[src/rtl/gpio_port.sv]
// gpio_port: memory-mapped GPIO with per-pin direction, atomic set/clear/toggle,
// synchronised inputs and optional edge-triggered interrupt status.
// Optional feature macro: GPIO_PORT_IRQ_EN (defined = IRQ_EN, IRQ_RISE, STATUS,
// edge detector and irq present; undefined = addresses 0x6-0x8 read 0, irq = 0).
module gpio_port #(
  parameter int WIDTH       = 8,
  parameter int SYNC_STAGES = 2
) (
  input  logic             clk,
  input  logic             rst,
  input  logic             io_en,
  input  logic             we,
  input  logic [3:0]       addr,
  input  logic [31:0]      data_out,
  output logic [31:0]      data_in,
  output logic             rvalid,
  input  logic [WIDTH-1:0] gpio_in,
  output logic [WIDTH-1:0] gpio_out,
  output logic [WIDTH-1:0] gpio_oe,
  output logic             irq
);

  localparam logic [3:0] ADDR_OUT = 4'h0;
  localparam logic [3:0] ADDR_DIR = 4'h1;
  localparam logic [3:0] ADDR_IN  = 4'h2;
  localparam logic [3:0] ADDR_SET = 4'h3;
  localparam logic [3:0] ADDR_CLR = 4'h4;
  localparam logic [3:0] ADDR_TGL = 4'h5;
`ifdef GPIO_PORT_IRQ_EN
  localparam logic [3:0] ADDR_IRQ_EN   = 4'h6;
  localparam logic [3:0] ADDR_IRQ_RISE = 4'h7;
  localparam logic [3:0] ADDR_STATUS   = 4'h8;
`endif

  logic             wr_acc;
  logic             rd_acc;
  logic [WIDTH-1:0] wdata;
  logic [WIDTH-1:0] out_q;
  logic [WIDTH-1:0] dir_q;
  logic [WIDTH-1:0] sync_q [SYNC_STAGES];
  logic [WIDTH-1:0] in_val;
  logic [WIDTH-1:0] rd_val;
  logic             unused_data;

  assign wr_acc = io_en & we;
  assign rd_acc = io_en & ~we;
  assign wdata  = data_out[WIDTH-1:0];
  assign in_val = sync_q[SYNC_STAGES-1];

  // Upper write-data bits beyond WIDTH are intentionally dropped.
  assign unused_data = ^data_out;

  assign gpio_out = out_q;
  assign gpio_oe  = dir_q;

  // Input synchroniser chain; the last stage is the IN register.
  always_ff @(posedge clk or negedge rst) begin
    if (!rst) begin
      for (int i = 0; i < SYNC_STAGES; i++) sync_q[i] <= '0;
    end else begin
      sync_q[0] <= gpio_in;
      for (int i = 1; i < SYNC_STAGES; i++) sync_q[i] <= sync_q[i-1];
    end
  end

  // Output register with direct write and atomic set/clear/toggle.
  always_ff @(posedge clk or negedge rst) begin
    if (!rst) begin
      out_q <= '0;
    end else if (wr_acc) begin
      case (addr)
        ADDR_OUT: out_q <= wdata;
        ADDR_SET: out_q <= out_q | wdata;
        ADDR_CLR: out_q <= out_q & ~wdata;
        ADDR_TGL: out_q <= out_q ^ wdata;
        default:  out_q <= out_q;
      endcase
    end
  end

  // Direction register; drives the pin output enables directly.
  always_ff @(posedge clk or negedge rst) begin
    if (!rst) begin
      dir_q <= '0;
    end else if (wr_acc && addr == ADDR_DIR) begin
      dir_q <= wdata;
    end
  end

`ifdef GPIO_PORT_IRQ_EN
  logic [WIDTH-1:0] irq_en_q;
  logic [WIDTH-1:0] irq_rise_q;
  logic [WIDTH-1:0] status_q;
  logic [WIDTH-1:0] prev_q;
  logic [WIDTH-1:0] edge_hit;
  logic [WIDTH-1:0] w1c;

  assign edge_hit = irq_en_q & ((irq_rise_q & in_val & ~prev_q) |
                                (~irq_rise_q & ~in_val & prev_q));
  assign w1c      = (wr_acc && addr == ADDR_STATUS) ? wdata : '0;

  // irq is a pure function of flops, so it only changes right after clk edges.
  assign irq = |(status_q & irq_en_q);

  // Interrupt configuration registers; IRQ_RISE resets to rising-edge on all pins.
  always_ff @(posedge clk or negedge rst) begin
    if (!rst) begin
      irq_en_q   <= '0;
      irq_rise_q <= '1;
    end else if (wr_acc) begin
      if (addr == ADDR_IRQ_EN)   irq_en_q   <= wdata;
      if (addr == ADDR_IRQ_RISE) irq_rise_q <= wdata;
    end
  end

  // Edge history and sticky status; a new edge beats a same-cycle W1C.
  always_ff @(posedge clk or negedge rst) begin
    if (!rst) begin
      prev_q   <= '0;
      status_q <= '0;
    end else begin
      prev_q   <= in_val;
      status_q <= (status_q & ~w1c) | edge_hit;
    end
  end
`else
  assign irq = 1'b0;
`endif

  // Read mux; write-only and unmapped locations return zero.
  always_comb begin
    rd_val = '0;
    case (addr)
      ADDR_OUT: rd_val = out_q;
      ADDR_DIR: rd_val = dir_q;
      ADDR_IN:  rd_val = in_val;
`ifdef GPIO_PORT_IRQ_EN
      ADDR_IRQ_EN:   rd_val = irq_en_q;
      ADDR_IRQ_RISE: rd_val = irq_rise_q;
      ADDR_STATUS:   rd_val = status_q;
`endif
      default:  rd_val = '0;
    endcase
  end

  // Registered read port: data captured on the access edge, rvalid one cycle later.
  always_ff @(posedge clk or negedge rst) begin
    if (!rst) begin
      data_in <= '0;
      rvalid  <= 1'b0;
    end else begin
      rvalid <= rd_acc;
      if (rd_acc) data_in <= 32'(rd_val);
    end
  end

endmodule

[config.mk]
export PLATFORM = ihp-sg13g2
export DESIGN_NAME = gpio_port
export DESIGN_NICKNAME = d
export VERILOG_FILES = /design/src/rtl/gpio_port.sv
export SDC_FILE = /design/constraint.sdc
export NUM_CORES = 1
export LEC_CHECK = 0
export BUFFER_PORTS_ARGS = -buffer_cell sg13g2_buf_2
export CAP_MARGIN = 20
export CELL_PAD_IN_SITES_DETAIL_PLACEMENT = 1
export CELL_PAD_IN_SITES_GLOBAL_PLACEMENT = 1
export CORE_MARGIN = 30
export CORE_UTILIZATION = 40
export CTS_BUF_LIST = sg13g2_buf_8
export CTS_CLUSTER_DIAMETER = 50
export CTS_CLUSTER_SIZE = 5
export DETAILED_ROUTE_END_ITERATION = 7
export PLACE_DENSITY_LB_ADDON = 0.1
export SLEW_MARGIN = 10
export SYNTH_ARGS = -nofsm -noshare
export SYNTH_HDL_FRONTEND = slang
export SYNTH_SLANG_ARGS = --single-unit
[constraint.sdc]
create_clock -name clk -period 2.4 [get_ports clk]
set_input_delay 0.24 -clock clk [delete_from_list [all_inputs] [get_ports clk]]
set_output_delay 0.24 -clock clk [all_outputs]
set_load 0.02 [all_outputs]
=== Word-level counts from Yosys, hierarchy flattened ===
Index checks and enable logic that the tools add are counted.
Widths: inputs -> output; s select.

* Bits in registers: 41
* Output and inout bits: 50

* Equal/unequal tests: 5
* Multiplexer cells: 2
* Bitwise logic cells: 7
* Reduce and logical (&&, ||, !) cells: 4

{| class="wikitable"
|+ Operator list
! kind !! number
|-
| $pmux 8 s4 || 1
|-
| $pmux 8 s3 || 1
|-
| $and 8x8->8 || 1
|-
| $eq 4x2->1 const B || 2
|-
| $eq 4x3->1 const B || 2
|-
| $not 8->8 || 1
|-
| $or 8x8->8 || 1
|-
| $xor 8x8->8 || 1
|-
| $eq 4x1->1 const B || 1
|-
| $logic_not 4->1 || 1
|-
| $reduce_bool 4->1 || 1
|-
| $and 1x1->1 || 2
|-
| $reduce_and 2->1 || 1
|-
| $logic_and 1x1->1 || 1
|-
| $not 1->1 || 1
|}

=== Logic depth before layout (Yosys ltp) ===
Gate-level depths: netlist of run 1.

* Word-level depth: 3
* Depth in mapped cells: 6
* Gate-level depth less buffers: 4

=== Worst setup path after synthesis of run 1 ===
OpenSTA, ideal clock, no wires.

* Path kind: input-to-reg
* Start: input addr[2]
* End: register dir_q[0], in the netlist gpio_oe[0]
* Setup time: 0.122 ns
* Arrival time: 0.883 ns
* Required time: 2.278 ns
* Slack: 1.395 ns
* Stages on the path: 4
* Buffers on the path: 1
* Cell sequence: nor3_2 -> and4_1 -> buf_8 -> mux2_1

* Longest elaborated chain between the ends: 2

{| class="wikitable"
|+ Ends and longest elaborated chain
! item !! RTL line !! source
|-
| start: declaration || 13 || <nowiki>input logic [3:0] addr,</nowiki>
|-
| $eq 4x1->1 || 85 || <nowiki>end else if (wr_acc && addr == ADDR_DIR) begin</nowiki>
|-
| $logic_and 1x1->1 || 85 ||
|-
| end signal: assignment || 86 || <nowiki>dir_q <= wdata;</nowiki>
|-
| end: declaration || 39 || <nowiki>logic [WIDTH-1:0] dir_q;</nowiki>
|}

Every way passes these cells.
A chain may end at the register's enable or synchronous reset.

=== Worst setup path in the final report of run 1 ===
* Start: input addr[0]
* End: register out_q[7], in the netlist gpio_out[7]

* Longest elaborated chain between the ends: 3
* Elaborated cells between the ends (all ways): 7

{| class="wikitable"
|+ Ends and longest elaborated chain
! item !! RTL line !! source
|-
| $eq 4x3->1, or another cell as far along || 71 || <nowiki>case (addr)</nowiki>
|-
| $reduce_bool 4->1 (no line) || -- ||
|-
| $reduce_and 2->1 (no line) || -- ||
|-
| end signal: assignment || 72 || <nowiki>ADDR_OUT: out_q <= wdata;</nowiki>
|-
| end signal: assignment || 73 || <nowiki>ADDR_SET: out_q <= out_q | wdata;</nowiki>
|-
| end signal: assignment || 74 || <nowiki>ADDR_CLR: out_q <= out_q & ~wdata;</nowiki>
|-
| end: declaration || 38 || <nowiki>logic [WIDTH-1:0] out_q;</nowiki>
|}

Several ways; a longest one is shown, not always the timed one.

==> results.md, run 1 <==
- Critical Path AT: around 1.2 ns
- Clk buf depth: 2
- Crit path buffers/inverters: 2
- Initial DRC count: between 100 and 150
- Vias in the first global route: 1419
- Die Ht: about 150 microns
- Pre-Repair DR Iteration Count: 4
- Starting Density: ~42%
- Ranking of synthesized cells by area: dfrbpq_1 (61%), mux2_1 (8.8%), buf_1 (6.6%)
- Post-layout instance area: 3981 sq um
- Nets: around 280
- Tapcells: 0
- CTS root buffer: buf_8
- Drt wl/cell: 34.46 microns
- Leak Pwr: approximately 240 nW
- Final slew viol count: 0
- Final Non-Filler Cells: between 200 and 250
- Hold Fails Final Rpt: 0
- # diodes: 0
- Hold path depth: 1
- Synthesized area per cell: just under 20 sq um
- Top Family by Delay on Critical Path: simple AND/OR/NAND/NOR gates
- Final period utilization: 48.18%
- Final setup fails: 0
- Fmax: 864.8 MHz
- Pwr dens: roughly 450 nW/um^2
- Largest net degree at the start of global routing: 9
- Post-route ant nets: 0
- Flop and latch count out of synthesis: 41
- Synth top area share: between 60% and 70%
- WL Metal2: around 4700 microns
- CP endpoint kind: flip-flop
- # Post-CTS Setup Buffers: 0
- # IOs: between 90 and 100
- Port-buffer cells: 48
- Clock Skews: 0.001483 ns
- CTS tree: built
- Setup ws final: 1.244 ns
- Crit path launch type: input port
- Ys Warns: 1
- Post-synthesis sequential area ratio: 60.73%
- Post-CTS Hold Buffers: 0
- Total power: ~1.8 mW
- Dominant cell type by area after synthesis: dfrbpq_1
- CP Class: in2reg
- DP Wirelength: 6591 microns
- Clock slew at reported path FFs: 0.03 ns
- Synth Flop Type: dfrbpq_1
- Max Fanout on Critical Path: 8
- Core Region: 7845 sq um
- Area added between synthesis and finish: 20.35%
- Clock H-tree levels: 3
- Commonest cells after routing, fill and taps aside: buf_2 (48), dfrbpq_1 (41), tielo (25)
- R2R setup slack: around 1.7 ns
- Post-DP Area: between 3000 and 4000 sq um
- Setup tns final: 0 ns
- Hold WC Path Type: in2reg
- Max-cap violations: 0
- Critical-path cell list: buf_2 > buf_1 > nor2b_1 > xnor2_1 > or3_1 > o21ai_1
- Via count: approximately 1300
- Detail Route Metal4 WL: about 71 microns
- Gpl congestion: ~0.53
- Max_slew headroom: a little over four fifths
- Die area: around 23000 sq um
- Placed insts: between 200 and 250
- Netlist cell types: 20
- Least-Margin Pin Slew: 0.4100 ns
- Slowest CP cell: or3_1
- Post-route minimum period: about 1.2 ns
- Mapped Area: between 3000 and 4000 sq um
- Max-fanout violation count: 0
- Reg2reg end: data_in[7]
- DRC viols: 0
- Initial antenna violation count: 0
- RSZ-0062 raised after global routing: no
- RR Startpoint: gpio_out[7]
- Die width: 150.9 microns
- Status: completed
- CTS resizes: 0
- Routed wire length: 8097 microns
- First-pass GRT wire length: 11400 microns
- R2R depth: 3
- Gate Count Post-Synth: ~170
- CTS sink cnt: 41
- CTS Buf Count: 9
- Hold Startpoint: gpio_in[2]
- Max VDD drop: 2.089 mV
- Worst-skew pair later-pin latency: roughly 0.17 ns
- Hold endpoint: sync_q[10]
- Max stage delay on crit path: roughly 0.27 ns
- Setup WS pre-CTS: 1.075 ns
- Commonest non-fill, non-tap cell in the layout: buf_2
- Via/cell ratio: 5.596
- Metal3 wire len: between 3000 and 4000 microns
- GRT overflow: 0
- Row count: 23
- Gr usage total: under 10%
- Required time worst endpoint: between 2 and 2.5 ns
- Share of layout cells above drive strength 1: 25.11%
## kinds of logic (layout without fill, tap and decap cells)
family | after synthesis | in the layout | synth area share (%)
multiplexers | 16 | 16 | 8.778
buffers and inverters | 35 | 78 | 8.613
XOR/XNOR | 1 | 1 | 0.4389
flip-flops | 41 | 41 | 60.73
AND/OR/NAND/NOR | 34 | 34 | 9.820
AO/OA/AOI/OAI | 40 | 40 | 11.40
other | 1 | 25 | 0.2194
## layout make-up
type	instances	area (sq um)
fillers	528	3865
repair buffers	60	522.5
multi-input cells	91	1007
clock inverters	7	38.10
tie cells	25	181.4
flip-flops and latches	41	2009
inverters	2	10.89
clock buffers	9	212.3
## layer usage
layer	GRT usage, %	vias to the layer above	share of wire [%]
Metal1	-	696	-
Metal5	0	-	0
Metal3	7.337	8	41
Metal4	0	0	0.88
Metal2	13.19	611	58
## worst max path at each step
| stage | startpoint | endpoint | slack [ns] | cells after the start |
|---|---|---|---|---|
| 2_1_floorplan | addr[2] | gpio_oe[0] | 1.39 | 4 |
| 3_3_place_gp | addr[0] | gpio_out[4] | 1.16 | 6 |
| 3_5_place_dp | addr[0] | gpio_out[7] | 1.07 | 6 |
| 4_1_cts | addr[0] | gpio_out[7] | 1.23 | 6 |
| 5_1_grt | addr[0] | gpio_out[7] | 1.17 | 6 |
| 6_report | addr[0] | gpio_out[7] | 1.24 | 6 |
## per-stage QoR
stage          util, %  hold WS, ns
3_3_place_gp     47.55       0.1840
5_1_grt          50.74       0.1349
2_1_floorplan        -       0.1836
3_5_place_dp     47.55       0.1853
6_report         50.74       0.1570
4_1_cts          50.74       0.1456
## registers in the layout, indices dropped and copies added (netlist names)
signal and cells:
in_val 8, gpio_oe 8, sync_q 8, data_in 8
rvalid 1, gpio_out 8
## cells in the mapped netlist, drive strengths merged (2+ instances only)
library cell,count
a21oi,8
a22oi,8
buf,33
dfrbpq,41
inv,2
mux2,16
nor2,8
nor2b,10
nor3,9
o21ai,24
or2,2
or3,2
## where the power goes
part / switching (mW) / internal (mW) / total [mW]
logic: 0.150 / 0.0975 / 0.247
registers: 0.0401 / 1.02 / 1.06
clock network: 0.181 / 0.284 / 0.465
total: 0.371 / 1.40 / 1.77
Power figures use the tool's default switching activity.
==> run 2: changes to the inputs <==
--- a/config.mk
+++ b/config.mk
@@ -10,7 +10,7 @@
 export CELL_PAD_IN_SITES_DETAIL_PLACEMENT = 1
 export CELL_PAD_IN_SITES_GLOBAL_PLACEMENT = 1
 export CORE_MARGIN = 30
-export CORE_UTILIZATION = 40
+export CORE_UTILIZATION = 37
 export CTS_BUF_LIST = sg13g2_buf_8
 export CTS_CLUSTER_DIAMETER = 50
 export CTS_CLUSTER_SIZE = 5
==> constraint.sdc (replaced) <==
create_clock -name clk -period 1.2 [get_ports clk]
set_input_delay 0.12 -clock clk [delete_from_list [all_inputs] [get_ports clk]]
set_output_delay 0.12 -clock clk [all_outputs]
set_load 0.02 [all_outputs]
==> run 2 against run 1 <==
- non-clock buffer count is 3 higher
- power grew 100%
- via count is 1.8% higher
- wire length is 5.8% higher
- utilization fell by 3.7 points
- clock skew up 0.00063 ns
- clock-buffer cell count unchanged
- first-iteration DRC count decreased by 37%
- clock power is 100% higher
- hold slack worse by 0.12 ns
- critical path depth down 2
- critical endpoint is now gpio_oe[4]
- largest cell class unchanged
==> results.md, run 2 (synthesis gave the netlist of run 1 again) <==
- RSZ-0062 raised after global routing: no
- Final slew viol count: 0 (unchanged)
- Max_slew headroom: 83.33% (-0.32 points)
- R2R setup slack: 0.55 ns (-1.18 ns)
- Die area: 23890 sq um (+4.8%)
- Max Fanout on Critical Path: 8 (unchanged)
- DP Wirelength: 6786 microns (+3.0%)
- Max-cap violations: 0 (unchanged)
- CP Class: in2reg
- Reg2reg end: data_in[6]
- CTS tree: built
- Pwr dens: 891.0 nW/um^2 (+100%)
- Hold path depth: 1 (unchanged)
- Die width: 154.6 microns (+2.4%)
- Final setup fails: 0 (unchanged)
- Share of layout cells above drive strength 1: 25.63% (+0.52 points)
- Max-fanout violation count: 0 (unchanged)
- Max VDD drop: 2.973 mV (+42%)
- Hold Fails Final Rpt: 0 (unchanged)
- Post-CTS Hold Buffers: 0 (unchanged)
- Starting Density: 38.75% (-3.4 points)
- Post-layout instance area: 4012 sq um (+0.77%)
- # fillers: 570 (+8.0%)
- Largest net degree at the start of global routing: 9 (unchanged)
- Final period utilization: between 70% and 80%
- Die Ht: 154.6 microns (+2.4%)
- Worst-skew pair later-pin latency: 0.17 ns (about the same)
- Clock H-tree levels: 3 (unchanged)
- Post-route minimum period: between 0.8 and 0.9 ns
- Via count: 1339 (+1.8%)
- Setup tns final: 0 ns (unchanged)
- Commonest non-fill, non-tap cell in the layout: buf_2
- Hold Startpoint: gpio_in[2]
- Post-route ant nets: 0 (unchanged)
- Least-Margin Pin Slew: 0.4179 ns (+0.007929 ns)
- Gpl congestion: 0.5329 (+0.91%)
- Hold WC Path Type: in2reg
- Clk buf depth: 2 (unchanged)
- Core Region: 8535 sq um (+8.8%)
- Fmax: about 1200 MHz
- Required time worst endpoint: 1.25 ns (-1.18 ns)
- Nets: 281 (+1.1%)
- Clock slew at reported path FFs: 0.03 ns (about the same)
- Gr usage total: 4.875% (-0.086 points)
- Clock Skews: 0.002116 ns (+0.0006337 ns)
- # Post-CTS Setup Buffers: 0 (unchanged)
- Pre-Repair DR Iteration Count: 4 (unchanged)
- Via/cell ratio: 5.626 (+0.54%)
- R2R depth: 3 (unchanged)
- CTS root buffer: buf_8
- RR Startpoint: gpio_out[6]
- Tapcells: 0 (unchanged)
- CTS Buf Count: 9 (unchanged)
- Commonest cells after routing, fill and taps aside: buf_2 (49), dfrbpq_1 (41), tielo (25)
- Row count: 24 (+4.3%)
- Status: completed
- Crit path launch type: input port
- Drt wl/cell: 36.01 microns (+4.5%)
- CTS resizes: 0 (unchanged)
- Leak Pwr: 287.3 nW (+19%)
- # IOs: 98 (unchanged)
- Initial antenna violation count: 0 (unchanged)
- Port-buffer cells: 48 (unchanged)
- Routed wire length: 8570 microns (+5.8%)
- DRC viols: 0 (unchanged)
- Vias in the first global route: 1511 (+6.5%)
- Total power: 3.574 mW (+100%)
- GRT overflow: 0 (unchanged)
- # diodes: 0 (unchanged)
- First-pass GRT wire length: 12120 microns (+6.4%)
- Fin util: 47.00% (-3.7 points)
- Critical Path AT: 0.92 ns (-0.27 ns)
- Initial DRC count: 65 (-37%)
- Post-DP Area: 3761 sq um (+0.83%)
- CP endpoint kind: flip-flop
- CTS sink cnt: 41 (unchanged)
- Hold endpoint: sync_q[10]
- Area added between synthesis and finish: 21.28%
run 2: report_power, final:
group | switching [mW] | internal (mW) | total, mW
clock network | 0.378 | 0.568 | 0.947
logic | 0.304 | 0.198 | 0.502
registers | 0.0814 | 2.04 | 2.13
total | 0.763 | 2.81 | 3.57
run 2: metrics by stage:
stage	cells	hold slack, ns	setup WS (ns)
6_report	238	0.03457	0.3308
5_1_grt	238	0.01386	0.2746
3_5_place_dp	222	0.1848	0.1444
3_3_place_gp	222	0.1853	0.1908
4_1_cts	238	0.02519	0.3322
2_1_floorplan	192	0.1522	0.3146
run 2: metal layers:
layer   track usage (%)  vias up  wire [microns]
Metal5                0        -               0
Metal4                0        0              39
Metal3            7.736        8            3746
Metal2            12.27      628            4785
Metal1                -      703               -
run 2: how the worst max path moves through the flow:
stage / start / end / slack [ns]
floorplan: addr[2] / gpio_oe[0] / 0.31
global placement: addr[2] / gpio_oe[1] / 0.19
detailed placement: addr[2] / gpio_oe[4] / 0.14
CTS: addr[2] / gpio_oe[4] / 0.33
global route: addr[1] / data_in[2] / 0.27
finish: addr[2] / gpio_oe[4] / 0.33
run 2: worst max-delay path: stages:
cell	delay (ns)
buf_2	0.09
nor3_2	0.11
and4_1	0.37
mux2_1	0.23
run 2: cell type report:
type	instances	area, sq um	share of cell area [%]
Inverter	2	10.89	0.2714
Timing Repair Buffer	63	553.4	13.79
Clock inverter	7	38.10	0.9498
Clock buffer	9	212.3	5.292
Tie cell	25	181.4	4.523
Sequential cell	41	2009	50.07
Multi-Input combinational cell	91	1007	25.10
==> run 3: changes to the inputs <==
==> constraint.sdc (replaced) <==
create_clock -name clk -period 0.85 [get_ports clk]
set_input_delay 0.085 -clock clk [delete_from_list [all_inputs] [get_ports clk]]
set_output_delay 0.085 -clock clk [all_outputs]
set_load 0.02 [all_outputs]
==> run 3 against run 2 <==
- via count is 4.6% higher
- power grew 41%
- critical endpoint is now data_in[7]
- register-to-register slack got worse by 0.37 ns
- first-iteration DRC count is 3.1% lower
- flip-flop and latch count stayed put
- utilization is 2.9 points higher
- sequential share of layout area shrank 2.9 points
- cell count is 6.3% higher
- non-clock buffer count up 15
- critical path depth is 2 higher
==> results.md, run 3 (synthesis gave the netlist of run 1 again) <==
- Share of layout cells above drive strength 1: 26.48% (+0.85 points)
- DP Wirelength: 6712 microns (-1.1%)
- Initial DRC count: 63 (-3.1%)
- CTS resizes: 0 (unchanged)
- Drt wl/cell: 32.74 microns (-9.1%)
- Max stage delay on crit path: 0.18 ns (-0.19 ns)
- # fillers: 574 (+0.70%)
- Via count: 1400 (+4.6%)
- Row count: 24 (unchanged)
- # diodes: 0 (unchanged)
- Final slew viol count: 0 (unchanged)
- CP endpoint kind: flip-flop
- Hold_ws: 0.01288 ns (-0.02169 ns)
- RSZ-0062 raised after global routing: no
- Pre-Repair DR Iteration Count: 4 (unchanged)
- Pwr dens: 1186 nW/um^2 (+33%)
- Gpl congestion: 0.5231 (-1.8%)
- CTS Buf Count: 9 (unchanged)
- DRC viols: 0 (unchanged)
- Routed wire length: 8282 microns (-3.4%)
- Top Family by Delay on Critical Path: buffers and inverters
- Leak Pwr: 271.2 nW (-5.6%)
- Largest net degree at the start of global routing: 9 (unchanged)
- R2R depth: 3 (unchanged)
- CTS tree: built
- Required time worst endpoint: 0.89 ns (-0.36 ns)
- Combinational share of power: 14.6% (+0.6 points)
- Gr usage total: 4.796% (-0.079 points)
- Hold Fails Final Rpt: 0 (unchanged)
- Slowest CP cell: nor4_2
- Final Non-Filler Cells: 253 (+6.3%)
- Placed insts: 230 (+3.6%)
- Core Region: 8535 sq um (unchanged)
- Vias in the first global route: 1536 (+1.7%)
- Post-route ant nets: 0 (unchanged)
- Tapcells: 0 (unchanged)
- Clk pwr share: 26.0% (-0.5 points)
- Clk buf depth: 2 (unchanged)
- Clock H-tree levels: 3 (unchanged)
- Commonest non-fill, non-tap cell in the layout: buf_2
- Max_slew headroom: 90.83% (+7.5 points)
- Critical Path AT: 0.75 ns (-0.17 ns)
- Int Power: 4.000 mW (+42%)
- Max VDD drop: 10.55 mV (+250%)
- Max Fanout on Critical Path: 8 (unchanged)
- # IOs: 98 (unchanged)
- Status: completed
- Die Ht: 154.6 microns (unchanged)
- Die area: 23890 sq um (unchanged)
- Die width: 154.6 microns (unchanged)
- Psw: 1.051 mW (+38%)
- Reg2reg end: data_in[7]
- Via/cell ratio: 5.534 (-1.6%)
- RR Startpoint: gpio_out[7]
- CP Class: in2reg
- CTS sink cnt: 41 (unchanged)
- Final period utilization: between 80 and 90%
- First-pass GRT wire length: 11980 microns (-1.2%)
- Crit path buffers/inverters: 3 (+2)
- Worst-skew pair later-pin latency: 0.17 ns (about the same)
- Clock Skews: 0.001849 ns (-0.0002668 ns)
- Fmax: approximately 1400 MHz
- Port-buffer cells: 48 (unchanged)
- Hold endpoint: sync_q[8]
- Seq pwr share: 59.4% (about the same)
- GRT overflow: 0 (unchanged)
- Area added between synthesis and finish: 28.74%
- Switching portion of total power: 20.81% (-0.55 points)
- Clock slew at reported path FFs: 0.03 ns (about the same)
- Storage element area: 2009 sq um (unchanged)
- Critical-path cell list: buf_2 > buf_1 > nor4_2 > buf_8 > a22oi_1 > a21oi_1
- Commonest cells after routing, fill and taps aside: buf_2 (50), dfrbpq_1 (41), tielo (25)
- Max-cap violations: 0 (unchanged)
- Hold Startpoint: gpio_in[0]
- Max-fanout violation count: 0 (unchanged)
- Final setup fails: 0 (unchanged)
- Initial antenna violation count: 0 (unchanged)
- Nets: 296 (+5.3%)
- Hold path depth: 1 (unchanged)
- Least-Margin Pin Slew: 0.2300 ns (-0.1879 ns)
- CTS root buffer: buf_8
- Crit path launch type: input port
- Hold WC Path Type: in2reg
- Starting Density: 38.75% (unchanged)
- Post-route minimum period: 0.7090 ns
- Area of the multi-input gates: 1007 sq um (unchanged)
- R2R setup slack: 0.18 ns (-0.37 ns)
run 3: cell types whose count changed in the layout (fill, tap and decap cells not counted):
cell	previous run	this run
dlygate4sd3_1	0	7
buf_4	1	2
buf_1	13	15
buf_2	49	50
buf_8	9	13
run 3: per-stage QoR:
step	instance area (sq um)	util, %	power [mW]	setup slack [ns]	TNS, ns
floorplan	3482	-	3.400	0.01852	0
global placement	3894	45.62	3.719	0.003730	0
detailed placement	3894	45.62	3.748	-0.04091	-0.1849
CTS	4258	49.89	5.104	0.1408	0
global route	4258	49.89	5.262	0.1119	0
finish	4258	49.89	5.051	0.1410	0
run 3: routing by layer:
| layer | vias to the layer above | wire (microns) | GRT usage, % |
|---|---|---|---|
| Metal2 | 644 | 4653 | 12.63 |
| Metal3 | 19 | 3490 | 7.179 |
| Metal4 | 0 | 138 | 0 |
| Metal5 | - | 0 | 0 |
| Metal1 | 737 | - | - |
run 3: power groups by stage:
stage	sequential, mW	combinational, mW	clock (mW)
2_1_floorplan	3.11	0.285	0
3_3_place_gp	3.01	0.709	0
3_5_place_dp	3.02	0.723	0
4_1_cts	3.00	0.746	1.35
5_1_grt	3.02	0.807	1.43
6_report	3.00	0.735	1.31
run 3: repair_timing:
| action | in CTS | in global routing |
|---|---|---|
| hold endpoints to repair | 7 | 0 |
| hold buffers | 7 | 0 |
| setup buffers | 0 | 0 |
run 3: worst register-to-register path, stage by stage, from the launching register on:
cell and delay (ns):
dfrbpq_1 0.20, mux2_1 0.13, a22oi_1 0.12, a21oi_1 0.09
run 3: worst max-delay path by stage:
stage | depth (start not counted) | start | slack [ns] | endpoint
2_1_floorplan | 4 | addr[1] | 0.02 | gpio_oe[0]
3_3_place_gp | 6 | addr[0] | 0.004 | data_in[6]
3_5_place_dp | 6 | addr[3] | -0.04 | data_in[7]
4_1_cts | 6 | addr[3] | 0.14 | data_in[7]
5_1_grt | 6 | addr[3] | 0.11 | gpio_out[5]
6_report | 6 | addr[3] | 0.14 | data_in[7]
run 3: cell type report:
type                       instances  area share [%]
sequential                        41           47.17
multi-input combinational         91           23.65
timing repair buffer              78           18.79
clock buffer                       9           4.985
tie                               25           4.261
clock inverter                     7          0.8948
inverter                           2          0.2556
